<file path="config.mk">
export PLATFORM = ihp-sg13g2
export DESIGN_NAME = multi_input_conditioner
export DESIGN_NICKNAME = d
export VERILOG_FILES = /design/src/rtl/multi_input_conditioner.sv
export SDC_FILE = /design/constraint.sdc
export NUM_CORES = 1
export LEC_CHECK = 0
export ABC_AREA = 0
export ABC_CLOCK_PERIOD_IN_PS = 1500
export BUFFER_PORTS_ARGS = -buffer_cell sg13g2_buf_2
export CAP_MARGIN = 20
export CORE_ASPECT_RATIO = 1.4
export CORE_MARGIN = 22
export CORE_UTILIZATION = 55
export CTS_CLUSTER_SIZE = 7
export DETAILED_ROUTE_END_ITERATION = 12
export PLACE_DENSITY = 0.82
export SETUP_SLACK_MARGIN = 0.5
export SLEW_MARGIN = 5
export SYNTH_ARGS = -nofsm -noshare
export SYNTH_HDL_FRONTEND = slang
export SYNTH_SLANG_ARGS = --single-unit
</file>
<file path="constraint.sdc">
create_clock -name clk -period 1.5 [get_ports clk]
set_input_delay 0.3 -clock clk [delete_from_list [all_inputs] [get_ports clk]]
set_output_delay 0.3 -clock clk [all_outputs]
set_load 0.005 [all_outputs]
</file>
<file path="src/rtl/multi_input_conditioner.sv">
// Multi-channel input conditioner: per-channel synchroniser and debouncer with
// registered edge pulses, sticky edge flags with a clear handshake, and an OR of all flags.
module multi_input_conditioner #(
   parameter int CHANNELS    = 4,
   parameter int SYNC_STAGES = 2,
   parameter int WAITTIME    = 3,
   parameter int COUNTWIDTH  = 3
) (
   input  logic                clk,
   input  logic                reset,
   input  logic [CHANNELS-1:0] noisysignal,
   output logic [CHANNELS-1:0] conditioned,
   output logic [CHANNELS-1:0] positiveedge,
   output logic [CHANNELS-1:0] negativeedge,
   output logic [CHANNELS-1:0] pendingrise,
   output logic [CHANNELS-1:0] pendingfall,
   input  logic [CHANNELS-1:0] clearpending,
   output logic                anypending
);

   localparam logic [COUNTWIDTH-1:0] LASTCOUNT = COUNTWIDTH'(WAITTIME - 1);

   logic [SYNC_STAGES-1:0] r_sync  [CHANNELS];
   logic [COUNTWIDTH-1:0]  r_count [CHANNELS];
   logic [CHANNELS-1:0]    r_conditioned;
   logic [CHANNELS-1:0]    r_positiveEdge;
   logic [CHANNELS-1:0]    r_negativeEdge;
   logic [CHANNELS-1:0]    r_pendingRise;
   logic [CHANNELS-1:0]    r_pendingFall;
   logic                   r_anyPending;

   logic [CHANNELS-1:0]    w_sync;
   logic [CHANNELS-1:0]    w_expired;
   logic [CHANNELS-1:0]    w_riseEvent;
   logic [CHANNELS-1:0]    w_fallEvent;
   logic [CHANNELS-1:0]    w_riseNext;
   logic [CHANNELS-1:0]    w_fallNext;

   // A channel commits its new level once the disagreement has lasted WAITTIME samples;
   // a simultaneous set beats clearpending, and the other flag of that channel still clears.
   always_comb begin
      w_sync    = '0;
      w_expired = '0;
      for (int ch = 0; ch < CHANNELS; ch++) begin
         w_sync[ch]    = r_sync[ch][SYNC_STAGES-1];
         w_expired[ch] = (w_sync[ch] != r_conditioned[ch]) && (r_count[ch] == LASTCOUNT);
      end
      w_riseEvent = w_expired & w_sync;
      w_fallEvent = w_expired & ~w_sync;
      w_riseNext  = w_riseEvent | (r_pendingRise & ~clearpending);
      w_fallNext  = w_fallEvent | (r_pendingFall & ~clearpending);
   end

   always_ff @(posedge clk) begin
      if (reset) begin
         for (int ch = 0; ch < CHANNELS; ch++) begin
            r_sync[ch]  <= '0;
            r_count[ch] <= '0;
         end
         r_conditioned  <= '0;
         r_positiveEdge <= '0;
         r_negativeEdge <= '0;
         r_pendingRise  <= '0;
         r_pendingFall  <= '0;
         r_anyPending   <= 1'b0;
      end else begin
         for (int ch = 0; ch < CHANNELS; ch++) begin
            r_sync[ch] <= {r_sync[ch][SYNC_STAGES-2:0], noisysignal[ch]};
            if ((w_sync[ch] == r_conditioned[ch]) || w_expired[ch]) begin
               r_count[ch] <= '0;
            end else begin
               r_count[ch] <= r_count[ch] + 1'b1;
            end
         end
         r_conditioned  <= r_conditioned ^ w_expired;
         r_positiveEdge <= w_riseEvent;
         r_negativeEdge <= w_fallEvent;
         r_pendingRise  <= w_riseNext;
         r_pendingFall  <= w_fallNext;
         r_anyPending   <= |(w_riseNext | w_fallNext);
      end
   end

   assign conditioned  = r_conditioned;
   assign positiveedge = r_positiveEdge;
   assign negativeedge = r_negativeEdge;
   assign pendingrise  = r_pendingRise;
   assign pendingfall  = r_pendingFall;
   assign anypending   = r_anyPending;

endmodule

</file>
==> results of run 1 <==
[worst max-delay path: stages (launching register included)]
cell and delay (ps):
dfrbpq_1 200, nand2b_1 130, nor4_1 210, a21oi_2 90
nand4_1 60, nor2b_1 100
[per-layer routing]
metal / track usage, % / vias up / routed length, um
Metal1: - / 711 / -
Metal3: 6.736 / 26 / 1894
Metal5: 0 / - / 12
Metal4: 0 / 4 / 95
Metal2: 13.93 / 528 / 2742
[kinds of logic (layout without fill, tap and decap cells)]
logic type / Yosys count / after routing / synth area share, %
muxes: 3 / 3 / 1.681
xor gates and xnor gates: 6 / 6 / 2.689
AOI/OAI and AO/OA: 16 / 16 / 5.042
buffers and inverters: 15 / 63 / 3.978
and+or+nand+nor: 82 / 82 / 24.37
other: 1 / 41 / 0.2241
DFF: 41 / 41 / 62.02
[path summary, 6_finish.rpt]
kind	start	endpoint	slack, ps	depth (start not counted)
worst max-delay path	conditioned[2]	anypending	580	5
worst min register to register	r_sync[0][0]	r_sync[0][1]	260	1
worst min-delay path	noisysignal[0]	r_sync[0][0]	230	2
worst max register to register	conditioned[2]	anypending	580	5
[area by class of cell]
| class | count | area, um2 | area share, % |
|---|---|---|---|
| inverter | 11 | 61.69 | 1.563 |
| multi-input combinational | 107 | 1094 | 27.72 |
| sequential | 41 | 2009 | 50.90 |
| tie | 41 | 297.6 | 7.540 |
| clock inverter | 7 | 38.10 | 0.9655 |
| clock buffer | 9 | 130.6 | 3.310 |
| timing repair buffer | 36 | 315.7 | 8.000 |
[power groups by stage]
| stage | registers, mW | logic, mW | clock network (mW) |
|---|---|---|---|
| floorplan | 1.51 | 0.0359 | 0 |
| global placement | 1.51 | 0.0467 | 0 |
| detailed placement | 1.51 | 0.0477 | 0 |
| CTS | 1.49 | 0.0479 | 0.500 |
| global route | 1.49 | 0.0567 | 0.543 |
| finish | 1.49 | 0.0493 | 0.480 |
[placed cells by master, fill, tap and decap left out, types with 3 or more instances in the layout]
cell / Yosys / layout
xor2_1: 6 / 6
buf_2: 0 / 30
nand3b_1: 3 / 3
buf_4: 0 / 9
mux2_1: 3 / 3
inv_1: 10 / 17
nor2b_1: 13 / 13
nor3_1: 7 / 7
dfrbpq_1: 41 / 41
buf_1: 3 / 6
nor2_1: 12 / 12
nand2b_1: 9 / 9
o21ai_1: 3 / 3
tiehi: 1 / 41
nand2_1: 10 / 10
nand3_1: 8 / 8
nor4_1: 7 / 7
a21oi_1: 9 / 9
[state kept, by name, indices dropped and copies added, names as in the netlist]
register / count
anypending: 1
pendingfall: 4
conditioned: 4
r_sync: 8
pendingrise: 4
negativeedge: 4
r_count: 12
positiveedge: 4
[cell usage after synthesis]
cell / instances / area [um2]
a21o_1: 2 / 25.40
nor2b_1: 13 / 117.9
o21ai_1: 3 / 27.22
nor3_1: 7 / 63.50
nand3b_1: 3 / 38.10
nor4_1: 7 / 76.20
nand2b_2: 2 / 29.03
tiehi: 1 / 7.258
buf_16: 1 / 45.36
nand2_1: 10 / 72.58
nor2_1: 12 / 87.09
nor2b_2: 2 / 25.40
dfrbpq_1: 41 / 2009
nand2_2: 1 / 10.89
and4_1: 1 / 14.52
a21oi_2: 2 / 29.03
nor2_2: 1 / 10.89
inv_1: 10 / 54.43
mux2_1: 3 / 54.43
nand3_1: 8 / 72.58
xor2_1: 6 / 87.09
nand4_1: 1 / 10.89
buf_1: 3 / 21.77
nand2b_1: 9 / 81.65
and2_1: 2 / 18.14
nor3_2: 1 / 16.33
nor4_2: 2 / 43.55
inv_2: 1 / 7.258
a21oi_1: 9 / 81.65
==> results.py, run 1 <==
metrics = {
    "clock_network": {
        "clock_latency_ps": 220,
        "path_clk_slew_ps": 40,
        "cts_tree": "built",
        "holdBufCountCts": 0,
        "cts.path.max_buffers": 2,
        "ctsResizeCount": 0,
        "cts-root-buf": "buf_4",
        "cts-htree-levels": 3,
        "postCtsSetupRepairBufs": 0,
        "cts_buffers": 9,
        "cts_sinks": 41,
    },
    "placed_design": {
        "dp_hpwl_mm": 3.668,
        "port_buffers": 30,
        "gp_congestion": 0.5133,
        "place_ws_ps": 553.5,
        "place_area_um2": 3778,
        "dp_cells": 236,
    },
    "pwr": {
        "intPower_mw": 1.742,
        "p_seq_share_pct": 73.8,
        "p_leak_nw": 119.5,
        "p_per_area_nw_per_um2": 512.6,
        "comb_power_share_pct": 2.4,
        "fin_total_pwr_mw": 2.023,
        "vdd_drop_max_v": 0.005870,
        "p_clk_share_pct": 23.7,
        "netSwitchingFraction_pct": 13.91,
        "switchingPower_mw": 0.2813,
    },
    "sta": {
        "fin_crit_ps": 916.1,
        "max_freq_ghz": 1.092,
        "max_slew_margin_pct": 90.93,
        "whs_ps": 226.6,
        "period_share_pct": 61.08,
        "hold_viol_final": 0,
        "drv_slew": 0,
        "drv_fanout": 0,
        "fin_tns_setup_ps": 0,
        "finalWorstSetupSlack_ps": 583.9,
        "max_slew.worst_pin.slew_ps": 227.5,
        "setup_viol": 0,
        "clock_skew_ps": 4.143,
        "grt_setup_unrepaired": "no",
    },
    "route": {
        "vias_per_cell": 5.036,
        "ant_nets": 0,
        "first_pass_iters": 4,
        "dr.first_iter.drc_count": 55,
        "drc": 0,
        "drt-total-wl_mm": 4.744,
        "routedWlPerCell_um": 18.83,
        "via_count": 1269,
    },
    "floorplan": {
        "die-width_um": 108.9,
        "n_tap_cell": 0,
        "io_pins": 31,
        "num_rows": 23,
        "fp.dieH_um": 134.8,
        "die_area_um2": 14670,
        "core_um2": 5592,
        "start_util_pct": 57.92,
    },
    "final_layout": {
        "final_cell_count_no_fill": 252,
        "fillCellCount": 266,
        "drive_above_1_share_pct": 20.24,
        "design_area_um2": 3946,
        "fin_util_pct": 70.57,
        "finalNetCount": 257,
        "area_delta_synth_final_pct": 21.85,
        "n_antenna_cell": 0,
    },
    "yosys": {
        "avgSynthCellArea_um2": 19.75,
        "syn-cell-area_um2": 3239,
        "postSynthCellCount": 164,
        "yosysWarnings": 1,
        "synthDistinctLibCells": 29,
        "yosysSeqAreaShare_pct": 62.02,
        "ys_ff_latch": 41,
    },
    "setup_path": {
        "setup.worst_path.start_class": "flip-flop",
        "critPathArrivalTime_ps": 1010,
        "cp.required_ps": 1600,
        "crit_type": "flip-flop to flip-flop",
        "cp_max_fo": 4,
        "critPathCaptureType": "flip-flop",
    },
    "global_routing": {
        "grt_max_degree": 9,
        "grt_pass1_vias": 1211,
        "grt_overflow": 0,
        "track_usage_pct": 4.890,
        "grt_first_pass_wirelength_mm": 7.567,
        "antenna_found_initial": 0,
    },
    "run": {
        "cap_violations": 0,
    },
    "min_path": {
        "hp-class": "input pin to flip-flop",
    },
    "run_status": {
        "status": "complete, no violations",
    },
}
Power figures use the tool's default switching activity.
==> run 2, diff against run 1 <==
--- a/config.mk
+++ b/config.mk
@@ -6,15 +6,15 @@
 export NUM_CORES = 1
 export LEC_CHECK = 0
 export ABC_AREA = 0
-export ABC_CLOCK_PERIOD_IN_PS = 1500
+export ABC_CLOCK_PERIOD_IN_PS = 800
 export BUFFER_PORTS_ARGS = -buffer_cell sg13g2_buf_2
 export CAP_MARGIN = 20
 export CORE_ASPECT_RATIO = 1.4
 export CORE_MARGIN = 22
-export CORE_UTILIZATION = 55
+export CORE_UTILIZATION = 50
 export CTS_CLUSTER_SIZE = 7
 export DETAILED_ROUTE_END_ITERATION = 12
-export PLACE_DENSITY = 0.82
+export PLACE_DENSITY = 0.79
 export SETUP_SLACK_MARGIN = 0.5
 export SLEW_MARGIN = 5
 export SYNTH_ARGS = -nofsm -noshare
==> constraint.sdc (replaced) <==
create_clock -name clk -period 0.8 [get_ports clk]
set_input_delay 0.16 -clock clk [delete_from_list [all_inputs] [get_ports clk]]
set_output_delay 0.16 -clock clk [all_outputs]
set_load 0.005 [all_outputs]
==> results.py, run 2 (synthesis gave the netlist of run 1 again) <==
metrics = {
    "final_layout": {
        "multi_input_area_um2": 1292,
        "layout_common_cells": "41 x tiehi, 41 x buf_1, 39 x buf_2, 21 x dfrbpq_1, 20 x dfrbpq_2",
        "top_register": "r_count",
        "drive_above_1_share_pct": 41.56,
        "reg.largest.list": "r_count: 12 flops, r_sync: 8 flops",
        "fin_util_pct": 75.91,
        "largest_reg_flops": 12,
        "design_area_um2": 4855,
        "seqCellArea_um2": 2045,
        "fillCellCount": 253,
        "area_delta_synth_final_pct": 49.92,
        "finalNetCount": 313,
        "n_antenna_cell": 0,
        "final_cell_count_no_fill": 308,
    },
    "sta": {
        "max_slew.worst_pin.slew_ps": 153.9,
        "fin_crit_ps": 813.8,
        "grt_setup_unrepaired": "yes",
        "period_share_pct": 101.7,
        "clock_skew_ps": 5.465,
        "drv_fanout": 0,
        "setup_viol": 2,
        "drv_slew": 0,
        "whs_ps": 48.08,
        "max_slew_margin_pct": 93.86,
        "max_freq_ghz": 1.229,
        "finalWorstSetupSlack_ps": -13.75,
        "hold_viol_final": 0,
    },
    "clock_network": {
        "cts_sinks": 41,
        "path_clk_slew_ps": 50,
        "cts_buffers": 9,
        "cts_tree": "built",
        "clock_latency_ps": 230,
        "cts-htree-levels": 3,
        "cts-root-buf": "buf_4",
        "cts.path.max_buffers": 2,
    },
    "floorplan": {
        "start_util_pct": 50.64,
        "core_um2": 6396,
        "fp.dieH_um": 139.2,
        "num_rows": 25,
        "io_pins": 31,
        "die-width_um": 112.0,
        "n_tap_cell": 0,
        "die_area_um2": 15600,
    },
    "placed_design": {
        "place_area_um2": 4039,
        "port_buffers": 30,
        "gp_congestion": 0.4886,
        "dp_hpwl_mm": 3.897,
        "dp_cells": 264,
    },
    "route": {
        "wl_metal2_mm": 3.540,
        "first_pass_iters": 4,
        "dr.first_iter.drc_count": 62,
        "ant_nets": 0,
        "drt-total-wl_mm": 6.018,
        "vias_per_cell": 4.974,
        "routedWlPerCell_um": 19.54,
        "route.metal4.wl_um": 292,
        "wl_metal3_mm": 2.185,
        "drc": 0,
        "via_count": 1532,
    },
    "global_routing": {
        "antenna_found_initial": 0,
        "use_metal4_pct": 0.06143,
        "grt_first_pass_wirelength_mm": 9.000,
        "grt_max_degree": 9,
        "metal2_usage_pct": 15.60,
        "globalRoutemetal3Util_pct": 6.925,
        "track_usage_pct": 5.372,
        "busiest_layer": "Metal2",
        "grt_pass1_vias": 1463,
        "grt_overflow": 0,
    },
    "run_status": {
        "status": "complete, but fails checks",
        "violations": "negative setup slack",
    },
    "setup_path": {
        "crit_type": "flip-flop to flip-flop",
        "cp.required_ps": 900,
        "critPathArrivalTime_ps": 920,
        "setup.worst_path.start_class": "flip-flop",
        "cp_max_fo": 3,
        "critPathCaptureType": "flip-flop",
    },
    "pwr": {
        "p_per_area_nw_per_um2": 796.9,
        "fin_total_pwr_mw": 3.869,
        "p_leak_nw": 133.4,
        "vdd_drop_max_v": 0.007735,
    },
    "run": {
        "cap_violations": 0,
    },
    "min_path": {
        "hp-class": "input pin to flip-flop",
    },
}
[run 2: cell count changes in the layout (fill, tap and decap cells not counted), sizes merged]
cell,delta
buf,+56
[run 2: per-layer routing]
| metal | vias to the layer above | part of all wire, % |
|---|---|---|
| Metal3 | 49 | 36 |
| Metal1 | 824 | - |
| Metal4 | 0 | 4.9 |
| Metal5 | - | 0 |
| Metal2 | 659 | 59 |
[run 2: where the power goes]
part | switching [mW] | internal, mW
combinational | 0.0797 | 0.0808
clock | 0.463 | 0.439
sequential | 0.00846 | 2.80
[run 2: layout make-up]
| class | instances | share of cell area [%] |
|---|---|---|
| clock buffer | 9 | 2.691 |
| tie | 41 | 6.129 |
| clock inverter | 7 | 0.7848 |
| timing repair buffer | 92 | 20.22 |
| sequential | 41 | 42.12 |
| multi-input combinational | 107 | 26.61 |
| inverter | 11 | 1.457 |
[run 2: final timing paths]
path	end	slack (ps)	start	cells past startpoint
hold reg to reg	r_sync[3][1]	260	r_sync[3][0]	1
setup / recovery	conditioned[0]	-10	r_count[0][1]	5
setup reg to reg	conditioned[0]	-10	r_count[0][1]	5
hold / removal	conditioned[2]	50	reset	2
[run 2: metrics by stage]
| step | setup WS (ps) | TNS [ps] |
|---|---|---|
| after floorplan | 12.77 | 0 |
| after global placement | 14.47 | 0 |
| after detailed placement | -11.07 | -11.07 |
| after CTS | -2.479 | -4.462 |
| after global routing | -44.39 | -188.5 |
| final | -13.75 | -17.42 |
[run 2: critical path: stages, from the launching register on]
cell,delay (ps)
dfrbpq_1,190
nor2b_2,110
buf_2,100
nand2_2,90
mux2_1,140
nor2_1,60
[run 2: timing repair]
action / CTS / global route
hold buffers: 0 / 0
setup endpoints to repair: 62 / 60
pin swaps: 16 / 12
setup buffers: 22 / 6
resized for setup: 42 / 28
==> run 3, diff against run 2 <==
--- a/config.mk
+++ b/config.mk
@@ -5,16 +5,16 @@
 export SDC_FILE = /design/constraint.sdc
 export NUM_CORES = 1
 export LEC_CHECK = 0
-export ABC_AREA = 0
-export ABC_CLOCK_PERIOD_IN_PS = 800
+export ABC_AREA = 1
+export ABC_CLOCK_PERIOD_IN_PS = 1000
 export BUFFER_PORTS_ARGS = -buffer_cell sg13g2_buf_2
 export CAP_MARGIN = 20
 export CORE_ASPECT_RATIO = 1.4
 export CORE_MARGIN = 22
-export CORE_UTILIZATION = 50
+export CORE_UTILIZATION = 55
 export CTS_CLUSTER_SIZE = 7
 export DETAILED_ROUTE_END_ITERATION = 12
-export PLACE_DENSITY = 0.79
+export PLACE_DENSITY = 0.83
 export SETUP_SLACK_MARGIN = 0.5
 export SLEW_MARGIN = 5
 export SYNTH_ARGS = -nofsm -noshare
==> constraint.sdc (replaced) <==
create_clock -name clk -period 1 [get_ports clk]
set_input_delay 0.2 -clock clk [delete_from_list [all_inputs] [get_ports clk]]
set_output_delay 0.2 -clock clk [all_outputs]
set_load 0.005 [all_outputs]
==> results.py, run 3 <==
metrics = {
    "run_status": {
        "status": "complete, no violations",
    },
    "final_layout": {
        "area_delta_synth_final_pct": 38.05,
        "final_cell_count_no_fill": 295,
        "reg.largest.list": "r_count: 12 flops, r_sync: 8 flops",
        "finalNetCount": 300,
        "top_register": "r_count",
        "layout_common_cells": "41 x tiehi, 40 x buf_2, 30 x buf_1, 21 x dfrbpq_1, 20 x dfrbpq_2",
        "final_common_cell": "tiehi",
        "drive_above_1_share_pct": 44.07,
        "n_antenna_cell": 0,
        "largest_reg_flops": 12,
    },
    "pwr": {
        "p_clk_share_pct": 23.8,
        "comb_power_share_pct": 2.9,
        "switchingPower_mw": 0.4407,
        "p_seq_share_pct": 73.3,
        "vdd_drop_max_v": 0.009975,
        "netSwitchingFraction_pct": 14.38,
        "intPower_mw": 2.623,
        "p_leak_nw": 104.0,
        "p_per_area_nw_per_um2": 703.1,
    },
    "setup_path": {
        "crit_type": "flip-flop to flip-flop",
        "critPathArrivalTime_ps": 910,
        "r2r_cells": 7,
        "reg2reg_slack_ps": 200,
        "cp_slowest_cell": "dfrbpq_2",
        "path_cells": "nor3_2, nand2_2, nand2_2, nor2_2, nand2_2, nor2_2, nor2b_2",
        "cp_max_fo": 4,
        "cp.required_ps": 1110,
        "slowest_delay_ps": 200,
        "crit_start": "r_count[0][0]",
        "rr_endpoint": "anypending",
        "setup.worst_path.start_class": "flip-flop",
        "r2r_start": "r_count[0][0]",
        "crit_top_cell": "nand2_2",
        "crit_end": "anypending",
        "path_buf_inv": 0,
        "crit_family": "simple AND/OR/NAND/NOR gates",
        "critPathCaptureType": "flip-flop",
        "cp.depth": 7,
    },
    "route": {
        "drc": 0,
        "via_count": 1372,
        "drt-total-wl_mm": 5.468,
        "routedWlPerCell_um": 18.54,
        "first_pass_iters": 4,
        "dr.first_iter.drc_count": 57,
        "vias_per_cell": 4.651,
        "ant_nets": 0,
    },
    "clock_network": {
        "clock_latency_ps": 220,
        "cts.path.max_buffers": 2,
        "cts_tree": "built",
        "cts_buffers": 9,
        "cts-htree-levels": 3,
        "cts-root-buf": "buf_4",
        "cts_sinks": 41,
        "path_clk_slew_ps": 40,
    },
    "floorplan": {
        "die-width_um": 108.0,
        "core_um2": 5550,
        "start_util_pct": 56.88,
        "die_area_um2": 14440,
        "n_tap_cell": 0,
        "fp.dieH_um": 133.6,
        "num_rows": 23,
        "io_pins": 31,
    },
    "yosys": {
        "ys_top_cells_by_count": "41 x dfrbpq_1, 27 x nor2_1, 16 x nand2_1, 13 x nand2_2",
        "yosysTopAreaCell": "dfrbpq_1",
        "synthDistinctLibCells": 20,
        "ys_ff_latch": 41,
        "avgSynthCellArea_um2": 18.46,
        "synth_comb_area_leader": "simple AND/OR/NAND/NOR gates",
        "ys.flop_type": "dfrbpq_1",
        "synth-simple-area-share_pct": 24.89,
        "synth_compound_area_share_pct": 5.460,
        "ys_top_cells_by_area": "dfrbpq_1 64%, nor2_1 6.2%, nand2_2 4.5%, nand2_1 3.7%, a21oi_1 3.4%",
        "yosysSeqAreaShare_pct": 63.62,
        "muxShareOfSynthArea_pct": 0,
        "synth.top_cell.area_share_pct": 63.62,
        "synthXorXnorAreaFrac_pct": 1.839,
        "syn-cell-area_um2": 3157,
        "yosysWarnings": 1,
        "yosysMostFrequentCell": "dfrbpq_1",
        "postSynthCellCount": 171,
    },
    "sta": {
        "setup_viol": 0,
        "period_share_pct": 79.79,
        "fin_tns_setup_ps": 0,
        "max_slew.worst_pin.slew_ps": 201.3,
        "max_freq_ghz": 1.253,
        "finalWorstSetupSlack_ps": 202.1,
        "drv_fanout": 0,
        "fin_crit_ps": 797.9,
        "whs_ps": 125.9,
        "drv_slew": 0,
        "max_slew_margin_pct": 91.97,
        "clock_skew_ps": 4.233,
        "grt_setup_unrepaired": "yes",
        "hold_viol_final": 0,
    },
    "min_path": {
        "hp-class": "input pin to flip-flop",
    },
    "placed_design": {
        "dp_cells": 243,
        "dp_hpwl_mm": 3.751,
        "gp_congestion": 0.5303,
        "place_ws_ps": 178.9,
        "port_buffers": 30,
    },
    "global_routing": {
        "grt_first_pass_wirelength_mm": 8.481,
        "antenna_found_initial": 0,
        "grt_overflow": 0,
        "grt_pass1_vias": 1421,
        "grt_max_degree": 9,
        "track_usage_pct": 5.459,
    },
    "run": {
        "cap_violations": 0,
    },
}
run 3: cell types whose count changed after synthesis, moves of 5 or more:
cell,previous run,this run
nand2b_1,9,0
nand3_1,8,1
nor2_1,12,27
nor3_2,1,6
nor4_1,7,0
nand2_1,10,16
nand2_2,1,13
nor3_1,7,2
run 3: cell type report:
class,count,area (um2)
Sequential cell,41,2045
Fill cell,229,1192
Multi-Input combinational cell,109,1134
Timing Repair Buffer,71,604.2
Tie cell,41,297.6
Clock buffer,9,130.6
Inverter,17,108.9
Clock inverter,7,38.10
run 3: cells by family after synthesis:
group / after synthesis
and+or+nand+nor: 86
buffers and inverters: 20
xor gates and xnor gates: 4
other: 1
AOI/OAI and AO/OA: 19
DFF: 41
run 3: worst min-delay path by stage:
stage	slack [ps]	from	endpoint	cells after the start
floorplan	240	r_sync[2][0]	r_sync[2][1]	1
global placement	250	r_sync[0][0]	r_sync[0][1]	1
detailed placement	250	r_sync[0][0]	r_sync[0][1]	1
CTS	110	noisysignal[0]	r_sync[0][0]	2
global route	100	noisysignal[0]	r_sync[0][0]	2
finish	130	noisysignal[0]	r_sync[0][0]	2
run 3: power groups by stage:
stage / Sequential [mW] / Combinational [mW] / Clock [mW]
global placement: 2.27 / 0.0705 / 0
floorplan: 2.27 / 0.0660 / 0
CTS: 2.25 / 0.0776 / 0.749
global route: 2.24 / 0.0986 / 0.819
finish: 2.25 / 0.0881 / 0.730
detailed placement: 2.27 / 0.0725 / 0
run 3: timing repair:
action,in CTS,in global routing
setup endpoints to repair,60,57
gates cloned,0,0
hold buffers,0,0
hold endpoints to repair,0,0
pin swaps,21,19
setup buffers,26,10
gates resized for setup,19,23
run 3: metrics by stage:
step,util [%],power (mW),instance area [um2]
2_1_floorplan,-,2.337,3574
3_3_place_gp,68.16,2.343,3783
3_5_place_dp,68.16,2.346,3783
4_1_cts,75.74,3.071,4204
5_1_grt,78.52,3.162,4358
6_report,78.52,3.064,4358
run 3: metal layers:
layer | track usage, % | wire length, um
Metal4 | 0 | 73
Metal3 | 7.756 | 2168
Metal5 | 0 | 0
Metal2 | 15.22 | 3227
